## config.mk

```make
export PLATFORM = asap7
export DESIGN_NAME = mips_inst_encoder
export DESIGN_NICKNAME = d
export VERILOG_FILES = /design/src/rtl/mips_inst_encoder.sv
export SDC_FILE = /design/constraint.sdc
export NUM_CORES = 1
export LEC_CHECK = 0
export BUFFER_PORTS_ARGS = -buffer_cell BUFx4_ASAP7_75t_R
export CAP_MARGIN = 15
export CELL_PAD_IN_SITES_DETAIL_PLACEMENT = 0
export CELL_PAD_IN_SITES_GLOBAL_PLACEMENT = 1
export CORE_MARGIN = 3
export CORE_UTILIZATION = 40
export CORNER = BC
export DETAILED_ROUTE_END_ITERATION = 8
export PLACE_DENSITY = 0.93
export SYNTH_ARGS = -nofsm -noshare
export SYNTH_HDL_FRONTEND = slang
export SYNTH_SLANG_ARGS = --single-unit
export TNS_END_PERCENT = 30
```

## constraint.sdc

```tcl
# times in ps, capacitances in fF
create_clock -name clk -period 240 [get_ports clk]
set_input_delay 48 -clock clk [delete_from_list [all_inputs] [get_ports clk]]
set_output_delay 48 -clock clk [all_outputs]
set_load 10 [all_outputs]
```

## src/rtl/mips_inst_encoder.sv

```systemverilog
// Packs symbolic MIPS instructions into 32-bit words and streams them into
// instruction memory at an auto-incrementing word address.
//
// state  | meaning
// S_LOAD | accepting instructions, memory not yet full
// S_FULL | 2^ADDR_W words written; only start or rst leaves
module mips_inst_encoder #(
  parameter int ADDR_W    = 8,
  parameter int BASE_ADDR = 0
) (
  input  logic              clk,
  input  logic              rst,
  input  logic              start,
  input  logic              in_valid,
  output logic              in_ready,
  input  logic [3:0]        in_op,
  input  logic [4:0]        in_rs,
  input  logic [4:0]        in_rt,
  input  logic [4:0]        in_rd,
  input  logic [4:0]        in_shamt,
  input  logic [15:0]       in_imm,
  input  logic [25:0]       in_target,
  output logic              imem_we,
  output logic [ADDR_W-1:0] imem_addr,
  output logic [31:0]       imem_wdata,
  output logic [ADDR_W:0]   count,
  output logic              full,
  output logic              err_op
);

  localparam logic [ADDR_W:0]   CAP  = {1'b1, {ADDR_W{1'b0}}};
  localparam logic [ADDR_W-1:0] BASE = ADDR_W'(BASE_ADDR);

  localparam logic [3:0] OP_ADD = 4'd0, OP_SUB = 4'd1, OP_AND = 4'd2,
                         OP_OR  = 4'd3, OP_SLT = 4'd4, OP_SLL = 4'd5,
                         OP_SRL = 4'd6, OP_LW  = 4'd7, OP_SW  = 4'd8,
                         OP_BEQ = 4'd9, OP_BNE = 4'd10, OP_ADDI = 4'd11,
                         OP_J   = 4'd12;

  typedef enum logic {S_LOAD, S_FULL} state_t;

  state_t            state_q, state_d;
  logic [ADDR_W-1:0] ptr_q, ptr_d;
  logic [ADDR_W:0]   cnt_q, cnt_d;
  logic              err_q, err_d;
  logic              we_q, we_d;
  logic [ADDR_W-1:0] addr_q, addr_d;
  logic [31:0]       wdata_q, wdata_d;

  logic [31:0] word;
  logic        op_valid;
  logic        xfer;

  always_comb begin
    word     = '0;
    op_valid = 1'b1;
    case (in_op)
      OP_ADD:  word = {6'h00, in_rs, in_rt, in_rd, 5'd0, 6'h20};
      OP_SUB:  word = {6'h00, in_rs, in_rt, in_rd, 5'd0, 6'h22};
      OP_AND:  word = {6'h00, in_rs, in_rt, in_rd, 5'd0, 6'h24};
      OP_OR:   word = {6'h00, in_rs, in_rt, in_rd, 5'd0, 6'h25};
      OP_SLT:  word = {6'h00, in_rs, in_rt, in_rd, 5'd0, 6'h2A};
      // shifts take their amount from shamt, so rs is meaningless and zeroed
      OP_SLL:  word = {6'h00, 5'd0, in_rt, in_rd, in_shamt, 6'h00};
      OP_SRL:  word = {6'h00, 5'd0, in_rt, in_rd, in_shamt, 6'h02};
      OP_LW:   word = {6'h23, in_rs, in_rt, in_imm};
      OP_SW:   word = {6'h2B, in_rs, in_rt, in_imm};
      OP_BEQ:  word = {6'h04, in_rs, in_rt, in_imm};
      OP_BNE:  word = {6'h05, in_rs, in_rt, in_imm};
      OP_ADDI: word = {6'h08, in_rs, in_rt, in_imm};
      OP_J:    word = {6'h02, in_target};
      default: op_valid = 1'b0;
    endcase
  end

  assign in_ready = (state_q == S_LOAD) && !start;
  assign xfer     = in_valid && in_ready;

  always_comb begin
    state_d = state_q;
    ptr_d   = ptr_q;
    cnt_d   = cnt_q;
    err_d   = err_q;
    we_d    = 1'b0;
    addr_d  = addr_q;
    wdata_d = wdata_q;
    if (start) begin
      state_d = S_LOAD;
      ptr_d   = BASE;
      cnt_d   = '0;
      err_d   = 1'b0;
    end else if (xfer) begin
      if (op_valid) begin
        we_d    = 1'b1;
        addr_d  = ptr_q;
        wdata_d = word;
        ptr_d   = ptr_q + ADDR_W'(1);
        cnt_d   = cnt_q + (ADDR_W+1)'(1);
        if (cnt_d == CAP) state_d = S_FULL;
      end else begin
        err_d = 1'b1;
      end
    end
  end

  always_ff @(posedge clk or posedge rst) begin
    if (rst) begin
      state_q <= S_LOAD;
      ptr_q   <= BASE;
      cnt_q   <= '0;
      err_q   <= 1'b0;
      we_q    <= 1'b0;
      addr_q  <= BASE;
      wdata_q <= '0;
    end else begin
      state_q <= state_d;
      ptr_q   <= ptr_d;
      cnt_q   <= cnt_d;
      err_q   <= err_d;
      we_q    <= we_d;
      addr_q  <= addr_d;
      wdata_q <= wdata_d;
    end
  end

  assign imem_we    = we_q;
  assign imem_addr  = addr_q;
  assign imem_wdata = wdata_q;
  assign count      = cnt_q;
  assign full       = (cnt_q == CAP);
  assign err_op     = err_q;

endmodule

```

# ---- Yosys cells after proc, flatten, opt, wreduce, memory -nomap -nowiden
# Cells that the tools add are included.
dict set report totals {
  ff_bits 60
  inputBits 70
  out_inout_bits 53
  wordCells 56
}
dict set report classes {
  n_addsub 2
  n_eq_ne 15
  mux 18
  n_bitwise 2
  reduce_logical 12
}
# op n
set op_table {}
lappend op_table {{32-bit one-hot mux with 13 select lines} 1}
lappend op_table {{9-bit two-way mux} 3}
lappend op_table {{8-bit two-way mux} 3}
lappend op_table {{4-bit equality test (second input constant)} 5}
lappend op_table {{9-bit equality test (second input constant)} 2}
lappend op_table {{4-bit by 3-bit equality test with 1-bit output (second input constant)} 4}
lappend op_table {{13-bit OR reduction} 1}
lappend op_table {{1-bit two-way mux} 11}
lappend op_table {{9-bit by 1-bit adder with 9-bit output (second input constant)} 1}
lappend op_table {{8-bit by 1-bit adder with 8-bit output (second input constant)} 1}
lappend op_table {{4-bit by 2-bit equality test with 1-bit output (second input constant)} 2}
lappend op_table {{3-bit AND reduction} 2}
lappend op_table {{2-bit nonzero test} 3}
lappend op_table {{4-bit by 1-bit equality test with 1-bit output (second input constant)} 1}
lappend op_table {{4-bit logical NOT} 1}
lappend op_table {{2-bit AND reduction} 2}
lappend op_table {{1-bit logical AND} 2}
lappend op_table {{2-bit != test (second input constant)} 1}
lappend op_table {{1-bit inverter} 2}
lappend op_table {{1-bit logical NOT} 1}

# ---- Logic depth before layout (Yosys ltp)
# Gate-level depths: netlist (run 1).
dict set report depth {
  word_depth 6
  depth_mapped 8
  ltp_nobuf 5
}

# ---- Worst setup path after synthesis (run 1)
# OpenSTA, ideal clock, no wires.
dict set report synth_timing {
  path_kind {input to register}
  start {in in_op[2]}
  end {reg ptr_q[7]}
  arrival_ps 209.9
  required_time_ps 225.4
  slack_ps 15.4
  stages 6
  cell_sequence {BUFx6f -> OA211x2 -> OR5x1 -> OR5x1 -> XOR2x2 -> AND2x2}
}
dict set report synth_via {
  elab_chain_cells 5
  word_cells_on_any_way 17
}
# item line
set synth_lines {}
lappend synth_lines {{start, declared} 16} ;# input logic [3:0] in_op,
lappend synth_lines {{4-bit equality test (tied with other cells)} 57} ;# case (in_op)
lappend synth_lines {{13-bit OR reduction (no source line) (*)} n/a}
lappend synth_lines {{1-bit two-way mux (*)} 57}
lappend synth_lines {{2-bit nonzero test (no source line) (*)} n/a}
lappend synth_lines {{2-bit AND reduction (no source line) (*)} n/a}
lappend synth_lines {{end signal, assigned} 117} ;# ptr_q <= ptr_d;
lappend synth_lines {{end, declared} 43} ;# logic [ADDR_W-1:0] ptr_q, ptr_d;
# Every way passes the cells marked *; elsewhere a longest branch is shown, timed or not.
# A chain may end at the register's enable or synchronous reset.

# ---- Worst setup path after layout (run 1)
dict set report layout_timing {
  start {reg cnt_q[4] (netlist: count[4])}
  end {out full}
}
dict set report layout_via {
  elab_chain_cells 1
}
# item line
set layout_lines {}
lappend layout_lines {{start, declared} 44} ;# logic [ADDR_W:0] cnt_q, cnt_d;
lappend layout_lines {{start signal, assigned} 118} ;# cnt_q <= cnt_d;
lappend layout_lines {{9-bit equality test} 130} ;# assign full = (cnt_q == CAP);
lappend layout_lines {{end, declared} 27} ;# output logic full,
# Every way passes these cells.

==> results of run 1 <==
[metrics by stage]
stage          std cells  area (um^2)  hold slack, ps   util  power, uW
4_1_cts              578         63.5            5.15  0.591       1080
6_report             578         63.5            6.30  0.591       1070
3_3_place_gp         563         62.0            38.1  0.577        814
5_1_grt              578         63.5            2.44  0.591       1110
2_1_floorplan        365         47.1            36.9      -        667
3_5_place_dp         563         62.0            39.0  0.577        817
[report_power, final]
part | switching, uW | internal, uW
Clock | 137 | 131
Sequential | 16.3 | 334
Combinational | 271 | 183
[worst max-delay path, cell delays in order (launching register included)]
cell	delay, ps
DFFASRHQNx1	58
AND4x1	27
AND4x1	22
BUFx4	25
[cells in the final DEF (no fill, tap or decap), drive strengths merged, types with 14 or more instances in the layout]
| cell type | instances |
|---|---|
| AND2 | 15 |
| AND3 | 14 |
| AO21 | 20 |
| AO221 | 20 |
| BUF | 150 |
| DFFASRHQN | 59 |
| INV | 62 |
| NAND2 | 18 |
| OA21 | 32 |
| TIEHI | 59 |
[final cells by class]
type / count / area share
multi-input cells: 171 / 0.285
well taps: 76 / 0.0349
flip-flops and latches: 59 / 0.352
clock inverters: 3 / 0.00367
inverters: 59 / 0.0409
repair buffers: 138 / 0.222
tie cells: 60 / 0.0413
clock buffers: 12 / 0.0204
[path summary, 6_finish.rpt]
check	to	slack, ps	depth (start not counted)
max in group asynchronous	imem_addr[6]	182	3
worst max register to register	ptr_q[7]	26	5
min in group clk	state_q	12	2
worst min-delay path	imem_wdata[18]	6	2
worst min register to register	imem_wdata[29]	40	1
worst max-delay path	full	11	3
[metal layers]
layer,share of wire,vias up
M7,0,-
M6,0,4
M5,0.13,4
M4,0.12,93
M3,0.40,225
M2,0.34,1954
M1,-,1359
[flip-flops by register name, summed over array words and instances (netlist names)]
register	cells
count	9
err_op	1
imem_addr	8
imem_wdata	31
imem_we	1
ptr_q	8
state_q	1
[logic make-up (layout without fill, tap and decap cells)]
| family | after synthesis | in the layout | synth area share |
|---|---|---|---|
| AO/OA/AOI/OAI | 91 | 91 | 0.230 |
| buffers and inverters | 75 | 212 | 0.0897 |
| AND/OR/NAND/NOR | 71 | 71 | 0.144 |
| flip-flops | 59 | 59 | 0.502 |
| XOR/XNOR | 9 | 9 | 0.0327 |
| other | 2 | 60 | 0.00196 |
==> flow_summary.json, run 1 <==
{
  "async_flop_share": 1.00,
  "fin_crit_sh": 0.953,
  "port_buffers": 121,
  "ys_types": 30,
  "tritoncts": "done",
  "io_pins": 123,
  "drc_errors": 0,
  "rsz0062_at_grt": "false",
  "startpoint": "count[4]",
  "gp_congestion": 0.549,
  "synth-seq-cells": 59,
  "ys_seq_area_frac": 0.502,
  "clk_latency_ps": 45,
  "setup_viol_count_final": 0,
  "routedWlPerCell_um": 2.28,
  "numCtsBuffers": 9,
  "final_net_count": 568,
  "m2_usage": 0.110,
  "drt-pass1-iter-count": 4,
  "drive_above_1_share": 0.432,
  "die_w_um": 16.6,
  "core_area_um2": 107,
  "arrival_ps": 181,
  "layout-area-overhead-vs-synth_pct": 42.6,
  "hpwl_um": 1080,
  "min_period_ps": 229,
  "fill_cells": 597,
  "track_usage": 0.0570,
  "vias": 3639,
  "clockBufferDepth": 2,
  "fmax_mhz": 4370,
  "slew_viol_final": 0,
  "regArea_um2": 22.4,
  "grt_pass1_vias": 3558,
  "postCtsHoldBufs": 0,
  "m4_usage": 0.0329,
  "post-cts-setup-buffer-count": 0,
  "m4WireLength_um": 159,
  "yosysWarnings": 1,
  "routed_wl_um": 1320,
  "globalRoutem3Util": 0.0950,
  "maxCapViolCount": 0,
  "crit_fanout": 6,
  "clock_skew_ps": 3.38,
  "die_h_um": 16.6,
  "detail-route-antenna-nets": 0,
  "multi_input_area_um2": 18.1,
  "cts.sink_count": 59,
  "synth.cell_area_um2": 44.5,
  "startpoint_type": "register",
  "synth_top_flop_cell": "DFFASRHQNx1",
  "clk_pin_slew_ps": 23,
  "max_slew_margin": 0.786,
  "worst_pin_slew_ps": 68.4,
  "drt_iter0_markers": 88,
  "clock-root-buffer": "BUFx2",
  "p_per_area_nw_per_um2": 16900,
  "netlist_instances": 307,
  "grt_max_degree": 39,
  "final.setup.tns_ps": 0,
  "die-area_um2": 274,
  "cts.repair.resized": 0,
  "m2Wirelength_um": 453,
  "n_antenna_cell": 0,
  "grt_pass1_wl_um": 1980,
  "synthTopCellsByArea": "DFFASRHQNx1 (50%), OA21x2 (7.3%), AO221x1 (6.5%)",
  "wl_m3_um": 533,
  "hold_viol": 0,
  "synth_area_per_cell_um2": 0.145,
  "overflow": 0,
  "rows": 38,
  "synth_common_cells": "DFFASRHQNx1 (59), INVx1 (58), OA21x2 (32)",
  "crit_type": "reg2out",
  "cp-end-kind": "primary output",
  "via_per_inst": 6.30,
  "status": "complete, no violations",
  "fin_ws_ps": 11.3,
  "yosysMostFrequentCell": "DFFASRHQNx1",
  "synth_top_area_cell": "DFFASRHQNx1",
  "worstReg2RegStart": "ptr_q[2]",
  "start_util": 0.414,
  "critPathRequiredTime_ps": 192,
  "htree_levels": 3,
  "power_leakage_uw": 0.0321,
  "dp_slack_ps": 4.88,
  "hold_path.class": "in2async",
  "synth_top_area_frac": 0.502,
  "ir_drop_v": 0.00778,
  "busiest_layer": "M2"
}
No activity file was read; power rests on OpenSTA's default activity.
==> run 2: changes to the inputs <==
- RECOVER_POWER: default -> 100
==> run 2 against run 1 <==
Net effect:
- clock power about the same
- hold slack lost 2.4 ps
- core utilization shrank 1.7 points
- non-clock buffer count unchanged
- routed wire length increased by 0.53%
- global-route usage unchanged
- clock-buffer cell count stayed put
- cell count unchanged
- critical endpoint unchanged
- largest cell class unchanged
==> flow_summary.json, run 2 (synthesis results as in run 1) <==
{
  "routedWlPerCell_um": 2.29,
  "crit_top_cell": "AND4x1",
  "cts.sink_count": 59,
  "htree_levels": 3,
  "hpwl_um": 1080,
  "min_period_ps": 229,
  "die-area_um2": 274,
  "slew_viol_final": 0,
  "drc_errors": 0,
  "n_antenna_cell": 0,
  "grt_max_degree": 39,
  "port_buffers": 121,
  "rows": 38,
  "post-cts-setup-buffer-count": 0,
  "rsz0062_at_grt": "false",
  "max_slew_margin": 0.623,
  "clock-root-buffer": "BUFx2",
  "crit_fanout": 6,
  "power_leakage_uw": 0.0298,
  "status": "complete, no violations",
  "grt_pass1_vias": 3558,
  "track_usage": 0.0570,
  "largest_reg_flops": 31,
  "via_per_inst": 6.33,
  "maxCapViolCount": 0,
  "postCtsHoldBufs": 0,
  "clk_latency_ps": 45,
  "drt_iter0_markers": 76,
  "mostFrequentLayoutCell": "BUFx4",
  "crit_family": "flip-flops",
  "path_buf_inv": 1,
  "p_per_area_nw_per_um2": 16900,
  "io_pins": 123,
  "fmax_mhz": 4370,
  "detail-route-antenna-nets": 0,
  "die_h_um": 16.6,
  "setup_viol_count_final": 0,
  "cp_slowest_cell": "DFFASRHQNx1",
  "startpoint_type": "register",
  "most-common-layout-cells": "BUFx4 (70), BUFx2 (67), INVx1 (59), DFFASRHQNx1 (59), TIEHIx1 (59)",
  "gp_congestion": 0.549,
  "fin_crit_sh": 0.954,
  "placedCellCount": 563,
  "die_w_um": 16.6,
  "critPathMaxStageDelay_ps": 58,
  "cts.repair.resized": 0,
  "core_area_um2": 107,
  "stdcell_count": 578,
  "critPathRequiredTime_ps": 192,
  "crit_type": "reg2out",
  "tritoncts": "done",
  "ir_drop_v": 0.00743,
  "final_net_count": 568,
  "path_cells": "AND4x1, AND4x1, BUFx4",
  "vias": 3657,
  "numCtsBuffers": 9,
  "final.setup.tns_ps": 0,
  "overflow": 0,
  "clock_skew_ps": 3.50,
  "arrival_ps": 181,
  "clk_pin_slew_ps": 23,
  "fill_cells": 632,
  "drive_above_1_share": 0.430,
  "layout-area-overhead-vs-synth_pct": 38.4,
  "hold_path.class": "in2async",
  "start_util": 0.414,
  "drt-pass1-iter-count": 4,
  "clockBufferDepth": 2,
  "worst_pin_slew_ps": 121,
  "cp-end-kind": "primary output",
  "grt_pass1_wl_um": 1980,
  "routed_wl_um": 1330,
  "hold_viol": 0
}
-- run 2: cell types whose count changed in the layout (fill, tap and decap cells not counted) --
cell | before | now
BUFx6f | 4 | 0
INVx1 | 58 | 59
BUFx3 | 13 | 10
INVx2 | 1 | 0
BUFx4 | 121 | 70
BUFx2 | 9 | 67
-- run 2: final timing paths --
path                       depth (start not counted)  slack (ps)            from        endpoint
min in group clk                                   2          12           start         state_q
setup / recovery                                   3          11        count[4]            full
max in group asynchronous                          3         162             rst    imem_addr[2]
hold reg to reg                                    1          40  imem_wdata[29]  imem_wdata[29]
hold / removal                                     2           4             rst  imem_wdata[18]
setup reg to reg                                   6          21         state_q        ptr_q[2]
-- run 2: area by class of cell --
| class | count | area [um^2] | area share |
|---|---|---|---|
| Tap cell | 76 | 2.22 | 0.0359 |
| Timing Repair Buffer | 138 | 12.2 | 0.199 |
| Sequential cell | 59 | 22.4 | 0.363 |
| Inverter | 59 | 2.58 | 0.0419 |
| Clock buffer | 12 | 1.30 | 0.0210 |
| Clock inverter | 3 | 0.233 | 0.00378 |
| Multi-Input combinational cell | 171 | 18.1 | 0.293 |
| Tie cell | 60 | 2.62 | 0.0426 |
-- run 2: routing by layer --
metal,wire length (um),vias to the layer above,track usage
M1,-,1359,-
M2,453,1936,0.110
M3,548,261,0.0950
M4,157,93,0.0329
M5,165,4,0.0469
M6,0,4,0
M7,0,-,0
-- run 2: metrics by stage --
| stage | util | power (uW) | hold slack (ps) | worst slack (ps) | area (um^2) |
|---|---|---|---|---|---|
| final | 0.574 | 1040 | 3.90 | 11.1 | 61.7 |
| after global routing | 0.574 | 1070 | 0.0461 | 3.19 | 61.7 |
| after CTS | 0.591 | 1080 | 5.15 | 10.3 | 63.5 |
| after detailed placement | 0.577 | 817 | 39.0 | 4.88 | 62.0 |
| after global placement | 0.577 | 814 | 38.1 | 6.65 | 62.0 |
| after floorplan | - | 667 | 36.9 | 15.4 | 47.1 |
-- run 2: power by group --
group          total (uW)  switching [uW]  internal, uW
sequential            350            16.3           334
clock                 268             137           131
combinational         422             271           151
total                1040             424           616
==> run 3: changes to the inputs <==
- CORE_ASPECT_RATIO: default -> 1.1
- CTS_CLUSTER_SIZE: default -> 8
==> run 3 against run 2 <==
Net effect:
- global-route usage increased by 0.064 points
- register-to-register slack gained 4 ps
- critical path depth is the same
- hold slack improved by 9.1 ps
- core utilization is 0.19 points higher
- first-iteration DRC count shrank 13%
- die area about the same
- via count up 0.49%
- power is 4.9% higher
- sequential cell count unchanged
==> flow_summary.json, run 3 (synthesis results as in run 1) <==
{
  "drive_above_1_share": 0.430,
  "clock-root-buffer": "BUFx4",
  "detail-route-antenna-nets": 0,
  "hold_path.class": "in2reg",
  "worst_pin_slew_ps": 204,
  "total_power_uw": 1090,
  "gp_congestion": 0.556,
  "clk_latency_ps": 45,
  "clockBufferDepth": 2,
  "slew_viol_final": 0,
  "io_pins": 123,
  "cts.repair.resized": 0,
  "via_per_inst": 6.31,
  "htree_levels": 3,
  "largest_reg_flops": 31,
  "die-area_um2": 274,
  "fin_crit_sh": 0.948,
  "drc_errors": 0,
  "crit_fanout": 6,
  "post-cts-setup-buffer-count": 0,
  "postCtsHoldBufs": 0,
  "final_net_count": 567,
  "setup_viol_count_final": 0,
  "maxCapViolCount": 0,
  "layout-area-overhead-vs-synth_pct": 39.4,
  "fill_cells": 658,
  "routed_wl_um": 1330,
  "critPathRequiredTime_ps": 192,
  "tritoncts": "done",
  "cp-end-kind": "primary output",
  "track_usage": 0.0577,
  "clock_skew_ps": 2.28,
  "startpoint_type": "register",
  "status": "complete, no violations",
  "port_buffers": 121,
  "mostFrequentLayoutCell": "BUFx4",
  "grt_pass1_wl_um": 1970,
  "start_util": 0.413,
  "overflow": 0,
  "final.setup.tns_ps": 0,
  "hold_viol": 0,
  "ir_drop_v": 0.00627,
  "n_antenna_cell": 0,
  "hpwl_um": 1090,
  "rsz0062_at_grt": "false",
  "routedWlPerCell_um": 2.29,
  "numCtsBuffers": 9,
  "ff2ff_setup_slack_ps": 24,
  "drt_iter0_markers": 66,
  "vias": 3675,
  "p_per_area_nw_per_um2": 17600,
  "max_slew_margin": 0.363,
  "min_period_ps": 228,
  "most-common-layout-cells": "BUFx4 (79), INVx1 (59), DFFASRHQNx1 (59), TIEHIx1 (59), BUFx2 (59)",
  "grt_max_degree": 60,
  "multi_input_area_um2": 18.1,
  "core_area_um2": 108,
  "clk_pin_slew_ps": 15,
  "rows": 40,
  "power_leakage_uw": 0.0302,
  "grt_pass1_vias": 3600,
  "regArea_um2": 22.4,
  "die_h_um": 17.1,
  "crit_type": "reg2out",
  "fmax_mhz": 4390,
  "cts.sink_count": 59,
  "arrival_ps": 180,
  "die_w_um": 16.1,
  "drt-pass1-iter-count": 4
}
-- run 3: cell types whose count changed in the layout (fill, tap and decap cells not counted) --
cell    previous run  this run
INVx4              1         0
BUFx8              1         3
BUFx3             10         7
INVx3              2         3
BUFx6f             0         1
BUFx4             70        79
BUFx12             2         1
BUFx2             67        59
-- run 3: through the flow --
stage	cells	setup WS [ps]	utilization	hold WS (ps)	cell area, um^2
3_3_place_gp	566	6.12	0.574	37.9	62.0
2_1_floorplan	365	15.4	-	36.9	47.1
3_5_place_dp	566	3.55	0.574	38.4	62.0
5_1_grt	582	5.66	0.576	11.4	62.1
4_1_cts	582	11.3	0.592	11.8	63.8
6_report	582	12.4	0.576	13.0	62.1
-- run 3: final timing paths --
path	start	to	cells past startpoint
worst max-delay path	count[4]	full	3
worst min-delay path	start	state_q	2
worst max register to register	state_q	imem_wdata[29]	6
worst min register to register	imem_wdata[29]	imem_wdata[29]	1
max in group asynchronous	rst	imem_wdata[9]	3
min in group asynchronous	rst	imem_wdata[16]	3
-- run 3: layer usage --
metal	track usage	part of all wire	routed length [um]
M7	0	0	0
M4	0.0303	0.12	165
M3	0.0991	0.41	550
M2	0.109	0.32	423
M5	0.0498	0.14	191
M6	0	0	0
-- run 3: area by class of cell --
| cell class | count | share of cell area |
|---|---|---|
| flip-flops and latches | 59 | 0.360 |
| inverters | 59 | 0.0416 |
| clock inverters | 3 | 0.00352 |
| repair buffers | 137 | 0.197 |
| well taps | 80 | 0.0376 |
| multi-input cells | 171 | 0.291 |
| tie cells | 60 | 0.0423 |
| clock buffers | 13 | 0.0270 |
-- run 3: critical path: stages, from the launching register on --
cell         delay (ps)
DFFASRHQNx1          57
AND4x1               27
AND4x1               23
BUFx4                26
-- run 3: report_power, final --
group / switching [uW] / internal (uW) / leakage [uW] / total [uW]
Sequential: 16.9 / 336 / 0.00659 / 353
Clock: 139 / 179 / 0.00152 / 318
Combinational: 270 / 150 / 0.0221 / 420
